**config.mk**
```make
export PLATFORM = ihp-sg13g2
export DESIGN_NAME = noc_router_mesh
export DESIGN_NICKNAME = d
export VERILOG_FILES = /design/src/rtl/noc_router_mesh.sv
export SDC_FILE = /design/constraint.sdc
export NUM_CORES = 1
export LEC_CHECK = 0
export BUFFER_PORTS_ARGS = -buffer_cell sg13g2_buf_2
export CAP_MARGIN = 15
export CELL_PAD_IN_SITES_DETAIL_PLACEMENT = 1
export CELL_PAD_IN_SITES_GLOBAL_PLACEMENT = 1
export CORE_MARGIN = 30
export CORE_UTILIZATION = 45
export DETAILED_ROUTE_END_ITERATION = 16
export PLACE_DENSITY_LB_ADDON = 0.1
export SYNTH_ARGS = -nofsm -noshare
export SYNTH_HDL_FRONTEND = slang
export SYNTH_SLANG_ARGS = --single-unit
```
**constraint.sdc**
```tcl
create_clock -name clk -period 4.9 [get_ports clk]
set_clock_uncertainty 0.1 [all_clocks]
set_input_delay 0.245 -clock clk [delete_from_list [all_inputs] [get_ports clk]]
set_output_delay 0.245 -clock clk [all_outputs]
set_load 0.02 [all_outputs]
```
**src/rtl/noc_router_mesh.sv**
```systemverilog
// noc_router_mesh: 5-port (L,N,E,W,S) wormhole mesh router with XY routing and packet-locked round-robin outputs.
// Optional feature macro: NOC_PARITY_EN (even parity in bit 0, checked on input write, regenerated on output).
module noc_router_mesh #(
   parameter int         DATA_WIDTH = 32,
   parameter int         FIFO_DEPTH = 4,
   parameter int         COORD_W    = 2,
   parameter int         CUR_X      = 0,
   parameter int         CUR_Y      = 0,
   parameter logic [4:0] CONN       = 5'b11111
) (
   input  logic                    clk,
   input  logic                    rst,
   input  logic [5*DATA_WIDTH-1:0] rx,
   input  logic [4:0]              drts,
   output logic [4:0]              cts,
   output logic [5*DATA_WIDTH-1:0] tx,
   output logic [4:0]              rts,
   input  logic [4:0]              dcts,
   output logic [4:0]              route_err,
   output logic [4:0]              parity_err
);
   localparam int DW     = DATA_WIDTH;
   localparam int ADDR_W = 2 * COORD_W;
   localparam int PTR_W  = $clog2(FIFO_DEPTH);
   localparam int CNT_W  = PTR_W + 1;
   localparam logic [2:0]         T_HEAD   = 3'b001;
   localparam logic [2:0]         T_TAIL   = 3'b100;
   localparam logic [COORD_W-1:0] MY_X     = COORD_W'(CUR_X);
   localparam logic [COORD_W-1:0] MY_Y     = COORD_W'(CUR_Y);
   localparam logic [CNT_W-1:0]   FULL_CNT = CNT_W'(FIFO_DEPTH);

   typedef enum logic [1:0] {S_IDLE = 2'd0, S_REQ = 2'd1, S_FWD = 2'd2, S_DROP = 2'd3} in_state_t;

   function automatic logic par_even(input logic [DW-1:0] f);
      return ^f[DW-1:1];
   endfunction

   function automatic logic [DW-1:0] out_flit(input logic [DW-1:0] f);
`ifdef NOC_PARITY_EN
      return {f[DW-1:1], par_even(f)};
`else
      return f;
`endif
   endfunction

   function automatic logic [2:0] xy_route(input logic [ADDR_W-1:0] dst);
      logic [COORD_W-1:0] dx;
      logic [COORD_W-1:0] dy;
      dx = dst[COORD_W-1:0];
      dy = dst[ADDR_W-1:COORD_W];
      if (dx > MY_X)      return 3'd2;
      else if (dx < MY_X) return 3'd3;
      else if (dy > MY_Y) return 3'd4;
      else if (dy < MY_Y) return 3'd1;
      else                return 3'd0;
   endfunction

   function automatic logic [2:0] rr_idx(input logic [2:0] last, input int k);
      return 3'((int'(last) + 1 + k) % 5);
   endfunction

   logic [DW-1:0]    mem_r [5][FIFO_DEPTH];
   logic [PTR_W-1:0] wr_ptr_r [5];
   logic [PTR_W-1:0] rd_ptr_r [5];
   logic [CNT_W-1:0] cnt_r [5];
   logic [CNT_W-1:0] cnt_next_s [5];
   logic [DW-1:0]    head_s [5];
   logic [2:0]       route_s [5];
   logic [2:0]       route_r [5];
   in_state_t        state_r [5];
   in_state_t        state_s [5];
   logic [2:0]       owner_r [5];
   logic [2:0]       last_r [5];
   logic [2:0]       gnt_idx_s [5];
   logic [DW-1:0]    tx_r [5];
   logic [4:0] empty_s, wr_s, pop_s, par_bad_s, fwd_s, gnt_vld_s, granted_s, drop_err_s;
   logic [4:0] cts_r, rts_r, route_err_r, parity_err_r, lock_r;

   // FIFO head view, write qualification, next occupancy and parity check per input
   always_comb begin
      for (int i = 0; i < 5; i++) begin
         head_s[i]  = mem_r[i][rd_ptr_r[i]];
         empty_s[i] = (cnt_r[i] == {CNT_W{1'b0}});
         wr_s[i]    = drts[i] & cts_r[i];
         route_s[i] = xy_route(head_s[i][DW-16 -: ADDR_W]);
`ifdef NOC_PARITY_EN
         par_bad_s[i] = wr_s[i] & (^rx[i*DW +: DW]);
`else
         par_bad_s[i] = 1'b0;
`endif
         case ({wr_s[i], pop_s[i]})
            2'b10:   cnt_next_s[i] = cnt_r[i] + CNT_W'(1);
            2'b01:   cnt_next_s[i] = cnt_r[i] - CNT_W'(1);
            default: cnt_next_s[i] = cnt_r[i];
         endcase
      end
   end

   // Output arbitration: round-robin grant on free outputs, forwarding on locked ones
   always_comb begin
      granted_s = 5'b00000;
      for (int o = 0; o < 5; o++) begin
         gnt_vld_s[o] = 1'b0;
         gnt_idx_s[o] = 3'd0;
         if (!lock_r[o] && CONN[o]) begin
            for (int k = 0; k < 5; k++) begin
               if (!gnt_vld_s[o] && state_r[rr_idx(last_r[o], k)] == S_REQ &&
                   route_r[rr_idx(last_r[o], k)] == 3'(o)) begin
                  gnt_vld_s[o] = 1'b1;
                  gnt_idx_s[o] = rr_idx(last_r[o], k);
               end else begin
                  gnt_vld_s[o] = gnt_vld_s[o];
               end
            end
         end else begin
            gnt_vld_s[o] = 1'b0;
         end
         fwd_s[o] = lock_r[o] & ~empty_s[owner_r[o]] & dcts[o];
         if (gnt_vld_s[o]) granted_s[gnt_idx_s[o]] = 1'b1;
         else              granted_s = granted_s;
      end
   end

   // Per-input pop decision and packet FSM next state
   always_comb begin
      for (int i = 0; i < 5; i++) begin
         pop_s[i]      = 1'b0;
         state_s[i]    = state_r[i];
         drop_err_s[i] = 1'b0;
         case (state_r[i])
            S_IDLE: begin
               // Stray body/tail flits at the head are discarded to resynchronise
               pop_s[i] = ~empty_s[i] & (head_s[i][DW-1 -: 3] != T_HEAD);
               if (!empty_s[i] && head_s[i][DW-1 -: 3] == T_HEAD) state_s[i] = S_REQ;
               else                                                state_s[i] = S_IDLE;
            end
            S_REQ: begin
               if (!CONN[route_r[i]]) begin
                  state_s[i]    = S_DROP;
                  drop_err_s[i] = 1'b1;
               end else if (granted_s[i]) begin
                  state_s[i] = S_FWD;
               end else begin
                  state_s[i] = S_REQ;
               end
            end
            S_FWD, S_DROP: begin
               pop_s[i] = (state_r[i] == S_FWD) ? fwd_s[route_r[i]] : ~empty_s[i];
               if (pop_s[i] && head_s[i][DW-1 -: 3] == T_TAIL) state_s[i] = S_IDLE;
               else                                            state_s[i] = state_r[i];
            end
            default: state_s[i] = S_IDLE;
         endcase
      end
   end

   // Input FIFO storage, pointers, registered cts and sticky parity flags
   always_ff @(posedge clk or negedge rst) begin
      if (!rst) begin
         for (int i = 0; i < 5; i++) begin
            for (int d = 0; d < FIFO_DEPTH; d++) mem_r[i][d] <= {DW{1'b0}};
            wr_ptr_r[i] <= {PTR_W{1'b0}};
            rd_ptr_r[i] <= {PTR_W{1'b0}};
            cnt_r[i]    <= {CNT_W{1'b0}};
         end
         cts_r        <= 5'b00000;
         parity_err_r <= 5'b00000;
      end else begin
         for (int i = 0; i < 5; i++) begin
            if (wr_s[i]) begin
               mem_r[i][wr_ptr_r[i]] <= rx[i*DW +: DW];
               wr_ptr_r[i]           <= wr_ptr_r[i] + PTR_W'(1);
            end
            if (pop_s[i]) rd_ptr_r[i] <= rd_ptr_r[i] + PTR_W'(1);
            cnt_r[i] <= cnt_next_s[i];
            cts_r[i] <= (cnt_next_s[i] != FULL_CNT);
            if (par_bad_s[i]) parity_err_r[i] <= 1'b1;
         end
      end
   end

   // Input FSM state, captured route and route error pulse
   always_ff @(posedge clk or negedge rst) begin
      if (!rst) begin
         for (int i = 0; i < 5; i++) begin
            state_r[i] <= S_IDLE;
            route_r[i] <= 3'd0;
         end
         route_err_r <= 5'b00000;
      end else begin
         for (int i = 0; i < 5; i++) begin
            state_r[i] <= state_s[i];
            if (state_r[i] == S_IDLE) route_r[i] <= route_s[i];
         end
         route_err_r <= drop_err_s;
      end
   end

   // Output locks, round-robin history and registered flit outputs
   always_ff @(posedge clk or negedge rst) begin
      if (!rst) begin
         for (int o = 0; o < 5; o++) begin
            owner_r[o] <= 3'd0;
            last_r[o]  <= 3'd0;
            tx_r[o]    <= {DW{1'b0}};
         end
         lock_r <= 5'b00000;
         rts_r  <= 5'b00000;
      end else begin
         for (int o = 0; o < 5; o++) begin
            if (gnt_vld_s[o]) begin
               lock_r[o]  <= 1'b1;
               owner_r[o] <= gnt_idx_s[o];
               last_r[o]  <= gnt_idx_s[o];
            end else if (fwd_s[o] && head_s[owner_r[o]][DW-1 -: 3] == T_TAIL) begin
               lock_r[o] <= 1'b0;
            end
            rts_r[o] <= fwd_s[o];
            if (fwd_s[o]) tx_r[o] <= out_flit(head_s[owner_r[o]]);
         end
      end
   end

   // Flatten per-port output registers onto the bus
   always_comb begin
      for (int o = 0; o < 5; o++) tx[o*DW +: DW] = tx_r[o];
   end

   assign cts        = cts_r;
   assign rts        = rts_r;
   assign route_err  = route_err_r;
   assign parity_err = parity_err_r;
endmodule

```
Word level (Yosys, flattened, before mapping)
Memories as Yosys holds them, arrays and structs flattened.
Index checks and enable logic that the tools add are counted.
{"block": "totals", "output_inout_bits": 180, "inputBits": 172, "romBits": 40, "ff_bits": 895, "elab_cells": 892, "memories": 5}
{"name": "(name not given)", "words": 8, "word_bits": 1, "rd": 1, "rd_clocked_by_memory_dff": 0, "write_ports": 0, "line_no": "138", "text": "if (!CONN[route_r[i]]) begin"}
{"name": "(name not given)", "words": 8, "word_bits": 1, "rd": 1, "rd_clocked_by_memory_dff": 0, "write_ports": 0, "line_no": "138"}
{"name": "(name not given)", "words": 8, "word_bits": 1, "rd": 1, "rd_clocked_by_memory_dff": 0, "write_ports": 0, "line_no": "138"}
{"name": "(name not given)", "words": 8, "word_bits": 1, "rd": 1, "rd_clocked_by_memory_dff": 0, "write_ports": 0, "line_no": "138"}
{"name": "(name not given)", "words": 8, "word_bits": 1, "rd": 1, "rd_clocked_by_memory_dff": 0, "write_ports": 0, "line_no": "138"}
{"block": "op_classes", "n_addsub": 45, "mux": 385, "eq_ne": 100, "n_reduce_logical": 120, "div_mod_pow": 25, "bitwise": 74, "magnitude_cmp": 75}
{"op": "$mod A32 B4 Y32 const B", "n": 25}
{"op": "$mux W32", "n": 25}
{"op": "$bwmux W128", "n": 5}
{"op": "$bmux W32 S3", "n": 5}
{"op": "$add A32 B3 Y32 const B", "n": 10}
{"op": "$bmux W32 S2", "n": 5}
{"op": "$demux W32 S2", "n": 5}
{"op": "$mux W3", "n": 90}
{"op": "$bmux W3 S3", "n": 25}
{"op": "$add A32 B2 Y32 const B", "n": 5}
{"op": "$bmux W2 S3", "n": 25}
{"op": "$mux W2", "n": 65}
{"op": "$ge A4 B4 Y1 const B", "n": 30}
{"op": "$not A3 Y4", "n": 30}
{"op": "$mux W1", "n": 100}
{"op": "$eq A2 B1 Y1 const B", "n": 35}
{"op": "$logic_and A1 B1 Y1", "n": 70}
{"op": "$lt A3 B4 Y1 const B", "n": 15}
{"op": "$eq A3 B3 Y1 const B", "n": 15}
{"op": "$bmux W1 S3", "n": 10}
{"op": "$eq A2 B2 Y1 const B", "n": 15}
{"op": "$eq A3 B1 Y1 const B", "n": 10}
{"op": "$eq A3 B2 Y1 const B", "n": 10}
{"op": "$ge A3 B3 Y1 const B", "n": 10}
{"op": "25 further kinds", "n": 184}

Depth between registers and ports, before layout
Gate-level depths: netlist (run 1).
{"block": "depth", "depth_word": 46, "ltp_mapped": 15, "ltp_nobuf": 10}

Worst setup path before layout (run 1)
OpenSTA, ideal clock, no wires.
{"block": "synth_timing", "kind": "register to register", "startpoint": "register cnt_r[7] in the netlist's numbering", "endpoint": "register cts_r[4], in the netlist cts[4]", "slack_ns": 3.005, "setup_time_ns": 0.128, "arrival_time_ns": 1.667, "path_stages_with_launch": 15, "n_path_buf": 4, "synth_period_minus_slack_ns": 1.895, "path_cell_list": "dfrbpq_1 > buf_8 > nor3_1 > buf_4 > mux4_1 > a221oi_1 > buf_4 > mux2_1 > a221oi_1 > nor2_2 > nor2_2 > buf_8 > and4_2 > a21o_2 > a21oi_2"}
{"block": "synth_via", "elab_chain_cells": 13}
{"element": "start, declared", "line_no": "65", "text": "logic [CNT_W-1:0] cnt_r [5];"}
{"element": "start signal, assigned by index", "line_no": "164", "text": "cnt_r[i] <= {CNT_W{1'b0}};"}
{"element": "start signal, assigned by index", "line_no": "175", "text": "cnt_r[i] <= cnt_next_s[i];"}
{"element": "$logic_not A3 Y1 *", "line_no": "83", "text": "empty_s[i] = (cnt_r[i] == {CNT_W{1'b0}});"}
{"element": "$bmux W1 S3", "line_no": "118", "text": "fwd_s[o] = lock_r[o] & ~empty_s[owner_r[o]] & dcts[o];"}
{"element": "$mux W1 (not written as such)", "line_no": "118"}
{"element": "$not A1 Y1", "line_no": "118"}
{"element": "$and A1 B1 Y1 (2 in series)", "line_no": "118"}
{"element": "$bmux W1 S3 *", "line_no": "148", "text": "pop_s[i] = (state_r[i] == S_FWD) ? fwd_s[route_r[i]] : ~empty_s[i];"}
{"element": "$mux W1 (not written as such) *", "line_no": "148"}
{"element": "$mux W1 *", "line_no": "148"}
{"element": "$pmux W1 S2 *", "line_no": "130", "text": "case (state_r[i])"}
{"element": "$eq A2 B1 Y1 / $eq A2 B2 Y1 (equally long branches)", "line_no": "91", "text": "case ({wr_s[i], pop_s[i]})"}
{"element": "$pmux W3 S2 *", "line_no": "91"}
{"element": "$ne A3 B3 Y1 *", "line_no": "176", "text": "cts_r[i] <= (cnt_next_s[i] != FULL_CNT);"}
{"element": "end signal, assigned by index", "line_no": "176"}
{"element": "end, declared", "line_no": "77", "text": "logic [4:0] cts_r, rts_r, route_err_r, parity_err_r, lock_r;"}
Every way passes the cells marked *; elsewhere a longest branch is shown, timed or not. The select of a mux whose other input is x is not followed.
A chain may end at the register's enable or synchronous reset.

Worst setup path in the final report (run 1)
{"block": "layout_timing", "startpoint": "register cnt_r[6] in the netlist's numbering", "endpoint": "register cts_r[3], in the netlist cts[3]"}
Same word-level chain as after synthesis.

==> results of run 1 <==
power breakdown:
part	total, W	internal [W]	switching (W)
clock network	0.00586	0.00384	0.00201
registers	0.0150	0.0136	0.00143
logic	0.0126	0.00611	0.00645
total	0.0334	0.0236	0.00989
synth_stat cells (all sizes together):
| library cell | n |
|---|---|
| o21ai | 68 |
| mux2 | 685 |
| tielo | 1 |
| inv | 49 |
| nand3b | 7 |
| a221oi | 29 |
| and3 | 4 |
| nor4 | 8 |
| and2 | 24 |
| xor2 | 9 |
| buf | 419 |
| a21o | 22 |
| nor3 | 49 |
| nor2 | 201 |
| or3 | 5 |
| nor2b | 44 |
| nand2b | 39 |
| a21oi | 158 |
| dfrbpq | 811 |
| nand3 | 79 |
| xnor2 | 35 |
| mux4 | 248 |
| or2 | 15 |
| nand2 | 84 |
| and4 | 10 |
| nand4 | 10 |
| a22oi | 125 |
critical path: stages, from the launching register on:
cell	delay (ps)
sg13g2_dfrbpq_1	260
sg13g2_nor3_1	90
sg13g2_buf_1	180
sg13g2_mux4_1	230
sg13g2_a221oi_1	570
sg13g2_buf_1	390
sg13g2_mux2_1	180
sg13g2_a22oi_1	100
sg13g2_nor3_1	110
sg13g2_a221oi_1	180
sg13g2_nor2b_1	210
sg13g2_a22oi_1	130
sg13g2_mux2_1	160
layout make-up:
| cell class | count | area (sq um) |
|---|---|---|
| clock buffer | 130 | 5900 |
| sequential | 811 | 39700 |
| multi-input combinational | 1958 | 31600 |
| inverter | 49 | 276 |
| timing repair buffer | 839 | 8100 |
| tie | 76 | 552 |
| fill | 9608 | 81000 |
cells by family (layout without fill, tap and decap cells):
kind of cell / count (synthesis) / in the layout / synth area share [%]
AND/OR/NAND/NOR: 579 / 579 / 6.58
XOR/XNOR: 44 / 44 / 0.845
flip-flops: 811 / 811 / 52.6
multiplexers: 933 / 933 / 29.0
buffers and inverters: 468 / 1018 / 5.59
other: 1 / 76 / 0.00960
AO/OA/AOI/OAI: 402 / 402 / 5.45
state kept, by name, indices dropped and copies added (netlist names):
signal,flops
last_r,9
state_r,10
cnt_r,15
rd_ptr_r,10
rts,3
tx,96
route_r,10
lock_r,3
wr_ptr_r,10
cts,5
mem_r,640
routing by layer:
metal | part of all wire, % | vias up | wire (um)
Metal5 | 0.048 | - | 92
Metal4 | 2.6 | 16 | 4980
Metal3 | 46 | 543 | 86900
Metal2 | 52 | 13900 | 98400
Metal1 | - | 13800 | -
through the flow:
step | area [sq um] | setup WS [ps] | total power (W) | util [%] | hold slack (ps)
floorplan | 76100 | 3010 | 0.0235 | - | 199
global placement | 77600 | 1950 | 0.0272 | 46.4 | 190
detailed placement | 77600 | 1880 | 0.0276 | 46.4 | 198
CTS | 86100 | 1860 | 0.0336 | 51.5 | 27.8
global route | 86200 | 1600 | 0.0350 | 51.5 | 108
finish | 86200 | 1920 | 0.0334 | 51.5 | 150
final timing paths:
path                          endpoint
max reg2reg                     cts[3]
min in group asynchronous   mem_r[229]
min                        wr_ptr_r[4]
max in group asynchronous       tx[13]
min reg2reg                     tx[90]
max                             cts[3]
timing repair:
action | CTS | global route
setup endpoints to repair | 0 | 0
hold endpoints to repair | 643 | 3
setup buffers | 0 | 0
hold buffers | 163 | 2
==> insert_results.sql, run 1 <==
INSERT INTO impl_metrics (metric_group, metric, value, unit) VALUES
('synthesis', 'yosysWarningCount', '1', ''),
('final_layout', 'antenna_cells', '0', ''),
('sta', 'maxClockFrequency', '0.336', 'GHz'),
('clock_tree', 'clock_net_sink_count', '811', ''),
('synthesis', 'postSynthRegisterBits', '811', ''),
('synthesis', 'gate_count_of_the_mapped_netlist', '3238', ''),
('run_status', 'failing_checks', 'fanout limit', ''),
('hold_path', 'whs_path_depth', '3', ''),
('hold_path', 'startpoint_of_the_most_critical_hold_path', 'drts[2]', ''),
('final_layout', 'top_library_cells_by_usage_in_the_layout_fill_and_taps_aside', '811 x sg13g2_dfrbpq_1, 685 x sg13g2_mux2_1, 393 x sg13g2_buf_1', ''),
('grt', 'grt_usage', '10.9', '%'),
('hold_path', 'holdCritPathClass', 'primary input to flop', ''),
('sta', 'final-setup-viol-count', '0', ''),
('synthesis', 'synthesis.area', '75600', 'sq um'),
('placed_design', 'detailedPlacementHpwl', '152000', 'um'),
('placed_design', 'buffer_ports.inserted', '273', ''),
('floorplan', 'core-area', '167000', 'sq um'),
('sta', 'final.period_utilization', '60.7', '%'),
('pwr', 'power_density', '388', 'nW/um^2'),
('clock_tree', 'tritoncts', 'built', ''),
('run_status', 'status', 'complete, but fails checks', ''),
('sta', 'finalWorstPathRequiredPeriod', '2980', 'ps'),
('detailed_routing', 'drt_iter0_drc', '1548', ''),
('grt', 'globalRoutemetal2Util', '26.1', '%'),
('clock_tree', 'cts_inserted_buffers', '119', ''),
('clock_tree', 'clk_pin_slew_worst_paths', '30', 'ps'),
('grt', 'antenna_found_initial', '0', ''),
('grt', 'peak_usage_layer_in_the_global_routing_report', 'Metal2', ''),
('floorplan', 'dieArea', '221000', 'sq um'),
('critical_path', 'critical_path_arrival', '3130', 'ps'),
('critical_path', 'setup.reg_to_reg.worst_slack', '1920', 'ps'),
('sta', 'setup_total_negative_slack', '0', 'ps'),
('clock_tree', 'clk-insertion-delay-late', '390', 'ps'),
('critical_path', 'critical_path_source', 'cnt_r[6]', ''),
('final_layout', 'final_layout_net_count', '4026', ''),
('final_layout', 'finalNonFillerCells', '3863', ''),
('grt', 'vias_in_the_first_global_route', '30900', ''),
('detailed_routing', 'route.final.wire_length', '190000', 'um'),
('sta', 'tightest_slew', '1060', 'ps'),
('critical_path', 'critPathKind', 'flop to flop', ''),
('detailed_routing', 'drt_first_pass_iters', '5', ''),
('clock_tree', 'cts_resized', '0', ''),
('final_layout', 'share_of_post_route_cells_with_drive_strength_above_1', '11.3', '%'),
('sta', 'final_max_slew_viol_count', '0', ''),
('sta', 'max-slew-margin-rel', '57.9', '%'),
('synthesis', 'synthTopCellsByArea', 'sg13g2_dfrbpq_1 53%, sg13g2_mux2_1 16%, sg13g2_mux4_1 13%', ''),
('grt', 'global_route.usage.metal4', '0.355', '%'),
('grt', 'maximum_number_of_pins_on_one_net_before_global_route_repair', '17', ''),
('floorplan', 'die_w', '470', 'um'),
('critical_path', 'timing.critical_path.to_type', 'flop', ''),
('floorplan', 'fp-row-count', '108', ''),
('floorplan', 'io_pins', '352', ''),
('detailed_routing', 'antenna_violating_nets_post_route', '0', ''),
('pwr', 'power.ir.vdd_worst', '5.09', 'mV'),
('synthesis', 'synthDominantCellAreaShare', '52.6', '%'),
('clock_tree', 'clock_tree.htree_level_count', '4', ''),
('sta', 'drv_fanout', '1', ''),
('synthesis', 'ys_seq_area_share', '52.6', '%'),
('job', 'drv.max_cap_violation_count', '0', ''),
('grt', 'metal3_usage', '18.0', '%'),
('floorplan', 'floorplan.die.height', '470', 'um'),
('critical_path', 'setup.worst_path.start_class', 'flop', ''),
('critical_path', 'critical_path_peak_fanout', '8', ''),
('final_layout', 'layout-area-overhead-vs-synth', '14.0', '%'),
('synthesis', 'post_synth.cell_area_avg', '23.3', 'sq um'),
('grt', 'grt_overflow_total', '0', ''),
('placed_design', 'gp_congestion', '0.542', ''),
('final_layout', 'layout_commonest_cell', 'sg13g2_dfrbpq_1', ''),
('synthesis', 'cell_type_contributing_the_most_total_cell_area_after_synthesis', 'sg13g2_dfrbpq_1', ''),
('pwr', 'leakagePower', '5460', 'nW'),
('sta', 'grt_setup_unrepaired', 'no', '');
No activity file was read; power rests on OpenSTA's default activity.
==> inputs of run 2 (changes only) <==
clock period = 2.5 ns   (was 4.9 ns; I/O delays follow)
==> run 2 against run 1 <==
Global-route usage rose by 0.16 points. Cell count increased by 3.7%. Wire length is 2.1% higher. Largest cell class unchanged. Final area increased by 1.9%. The run still ends with fanout limit unresolved. Via count grew 2.9%. Total power rose by 98%. Worst setup slack worse by 1800 ps. Sequential power rose by 96%.
==> insert_results.sql, run 2 (synthesis gave the netlist of run 1 again) <==
INSERT INTO impl_metrics (metric_group, metric, value, unit) VALUES
('final_layout', 'share_of_post_route_cells_with_drive_strength_above_1', '12.8', '%'),
('pwr', 'power.ir.vdd_worst', '14.7', 'mV'),
('clock_tree', 'cts_inserted_buffers', '119', ''),
('floorplan', 'core-area', '167000', 'sq um'),
('clock_tree', 'clock_tree.htree_level_count', '4', ''),
('sta', 'final.period_utilization', '96.1', '%'),
('placed_design', 'buffer_ports.inserted', '273', ''),
('final_layout', 'layout_commonest_cell', 'sg13g2_dfrbpq_1', ''),
('final_layout', 'regMostFlops', 'mem_r', ''),
('detailed_routing', 'dr_total_vias', '29100', ''),
('sta', 'timing_hold_violations_final', '0', ''),
('clock_tree', 'clock_tree.buffer_depth', '3', ''),
('detailed_routing', 'routedWlPerCell', '48.5', 'um'),
('grt', 'grt_usage', '11.1', '%'),
('final_layout', 'top_library_cells_by_usage_in_the_layout_fill_and_taps_aside', '811 x sg13g2_dfrbpq_1, 685 x sg13g2_mux2_1, 432 x sg13g2_buf_1', ''),
('detailed_routing', 'wl_metal2', '99000', 'um'),
('critical_path', 'worst_r2r_startpoint', 'state_r[4]', ''),
('placed_design', 'gp_congestion', '0.547', ''),
('placed_design', 'detailedPlacementHpwl', '156000', 'um'),
('hold_path', 'startpoint_of_the_most_critical_hold_path', 'wr_ptr_r[9]', ''),
('sta', 'max-slew-margin-rel', '78.7', '%'),
('final_layout', 'layout-area-overhead-vs-synth', '16.1', '%'),
('grt', 'vias_in_the_first_global_route', '31400', ''),
('floorplan', 'io_pins', '352', ''),
('final_layout', 'antenna_cells', '0', ''),
('detailed_routing', 'drt_iter0_drc', '1644', ''),
('clock_tree', 'cts_root_buffer', 'sg13g2_buf_16', ''),
('sta', 'grt_setup_unrepaired', 'no', ''),
('detailed_routing', 'drt_first_pass_iters', '5', ''),
('sta', 'maxClockFrequency', '0.416', 'GHz'),
('final_layout', 'multi_input_logic_area', '31600', 'sq um'),
('grt', 'grt_overflow_total', '0', ''),
('critical_path', 'critical_path_source', 'state_r[4]', ''),
('detailed_routing', 'antenna_violating_nets_post_route', '0', ''),
('floorplan', 'floorplan.die.height', '470', 'um'),
('clock_tree', 'clock_net_sink_count', '811', ''),
('pwr', 'leakagePower', '5360', 'nW'),
('clock_tree', 'tritoncts', 'built', ''),
('sta', 'final_max_slew_viol_count', '0', ''),
('sta', 'drv_fanout', '1', ''),
('sta', 'setup_total_negative_slack', '0', 'ps'),
('floorplan', 'initial_core_util', '45.2', '%'),
('floorplan', 'fp-row-count', '108', ''),
('detailed_routing', 'route.detailed.vias_per_inst', '7.27', ''),
('floorplan', 'die_w', '470', 'um'),
('pwr', 'power_density', '754', 'nW/um^2'),
('detailed_routing', 'metal4_length', '6790', 'um'),
('critical_path', 'setup.worst_path.start_class', 'flop', ''),
('floorplan', 'well_tap_count', '0', ''),
('final_layout', 'final_layout_net_count', '4169', ''),
('sta', 'finalWorstPathRequiredPeriod', '2400', 'ps'),
('clock_tree', 'clk-insertion-delay-late', '400', 'ps'),
('critical_path', 'critical_path_peak_fanout', '8', ''),
('sta', 'tightest_slew', '534', 'ps'),
('detailed_routing', 'metal3RoutedLength', '88400', 'um'),
('run_status', 'status', 'complete, but fails checks', ''),
('grt', 'grt_first_pass_wirelength', '277000', 'um'),
('placed_design', 'post_place_cell_area', '78600', 'sq um'),
('grt', 'antenna_found_initial', '0', ''),
('floorplan', 'dieArea', '221000', 'sq um'),
('critical_path', 'critical_path_arrival', '2580', 'ps'),
('clock_tree', 'clk_pin_slew_worst_paths', '30', 'ps'),
('hold_path', 'holdCritPathClass', 'flop to flop', ''),
('final_layout', 'final_instance_area', '87800', 'sq um'),
('detailed_routing', 'route.final.wire_length', '194000', 'um'),
('grt', 'maximum_number_of_pins_on_one_net_before_global_route_repair', '17', ''),
('run_status', 'failing_checks', 'fanout limit', ''),
('detailed_routing', 'drt_drc_violations_left', '0', ''),
('critical_path', 'critPathRequiredTime', '2680', 'ps'),
('critical_path', 'timing.critical_path.to_type', 'flop', ''),
('final_layout', 'sequential_cell_area', '39700', 'sq um'),
('job', 'drv.max_cap_violation_count', '0', ''),
('final_layout', 'largest_register_ff_count', '640', ''),
('critical_path', 'critPathKind', 'flop to flop', ''),
('final_layout', 'fill_cells', '9649', ''),
('sta', 'final-setup-viol-count', '0', '');
## run 2: cell types whose count changed in the layout (fill, tap and decap cells not counted), sizes merged
cell / change
dlygate4sd3: +31
buf: +112
## run 2: timing repair
item                       4_1_cts  5_1_grt
setup buffers                    1        5
hold buffers                   166       30
resized for setup                0        7
pin swaps                        0        3
setup endpoints to repair        1       24
hold endpoints to repair       651      100
## run 2: critical path: stages, from the launching register on
cell             delay (ps)
sg13g2_dfrbpq_1         280
sg13g2_nor2b_1          290
sg13g2_buf_4            210
sg13g2_nand2_1          160
sg13g2_mux4_1           240
sg13g2_mux2_1           150
sg13g2_o21ai_1           60
sg13g2_nor4_2            80
sg13g2_nor2_1           180
sg13g2_buf_1            150
sg13g2_nand3b_1         160
sg13g2_nand3_1          130
sg13g2_nand2b_1         100
## run 2: per-layer routing
| metal | part of all wire (%) | global-route usage [%] | vias to the layer above |
|---|---|---|---|
| Metal1 | - | - | 14100 |
| Metal2 | 51 | 26.1 | 14300 |
| Metal3 | 45 | 18.2 | 668 |
| Metal4 | 3.5 | 0.772 | 15 |
| Metal5 | 0.10 | 0.0335 | - |
## run 2: worst paths after layout
check                      cells after the start     endpoint  slack, ps
max                                           12   state_r[7]        100
min                                            1  wr_ptr_r[9]        210
max reg2reg                                   12   state_r[7]        100
min reg2reg                                    1  wr_ptr_r[9]        210
max in group asynchronous                      6   route_r[8]        960
min in group asynchronous                      3   mem_r[129]        500
## run 2: report_power, final
part           switching (W)  internal [W]
Sequential           0.00280        0.0266
Clock                0.00393       0.00754
Combinational         0.0129        0.0123
Total                 0.0196        0.0465
## run 2: area by class of cell
class	instances	area share [%]
tie cells	76	0.629
inverters	49	0.314
repair buffers	982	11.0
flip-flops and latches	811	45.3
clock buffers	130	6.72
multi-input cells	1958	36.0
## run 2: metrics by stage
stage	hold WS, ps	util [%]	total power, W	instances	setup slack (ps)
2_1_floorplan	122	-	0.0461	3313	605
3_3_place_gp	191	47.0	0.0538	3674	115
3_5_place_dp	195	47.0	0.0545	3674	49.3
4_1_cts	109	52.2	0.0663	3971	27.5
5_1_grt	-10.9	52.5	0.0691	4006	2.84
6_report	206	52.5	0.0662	4006	96.5
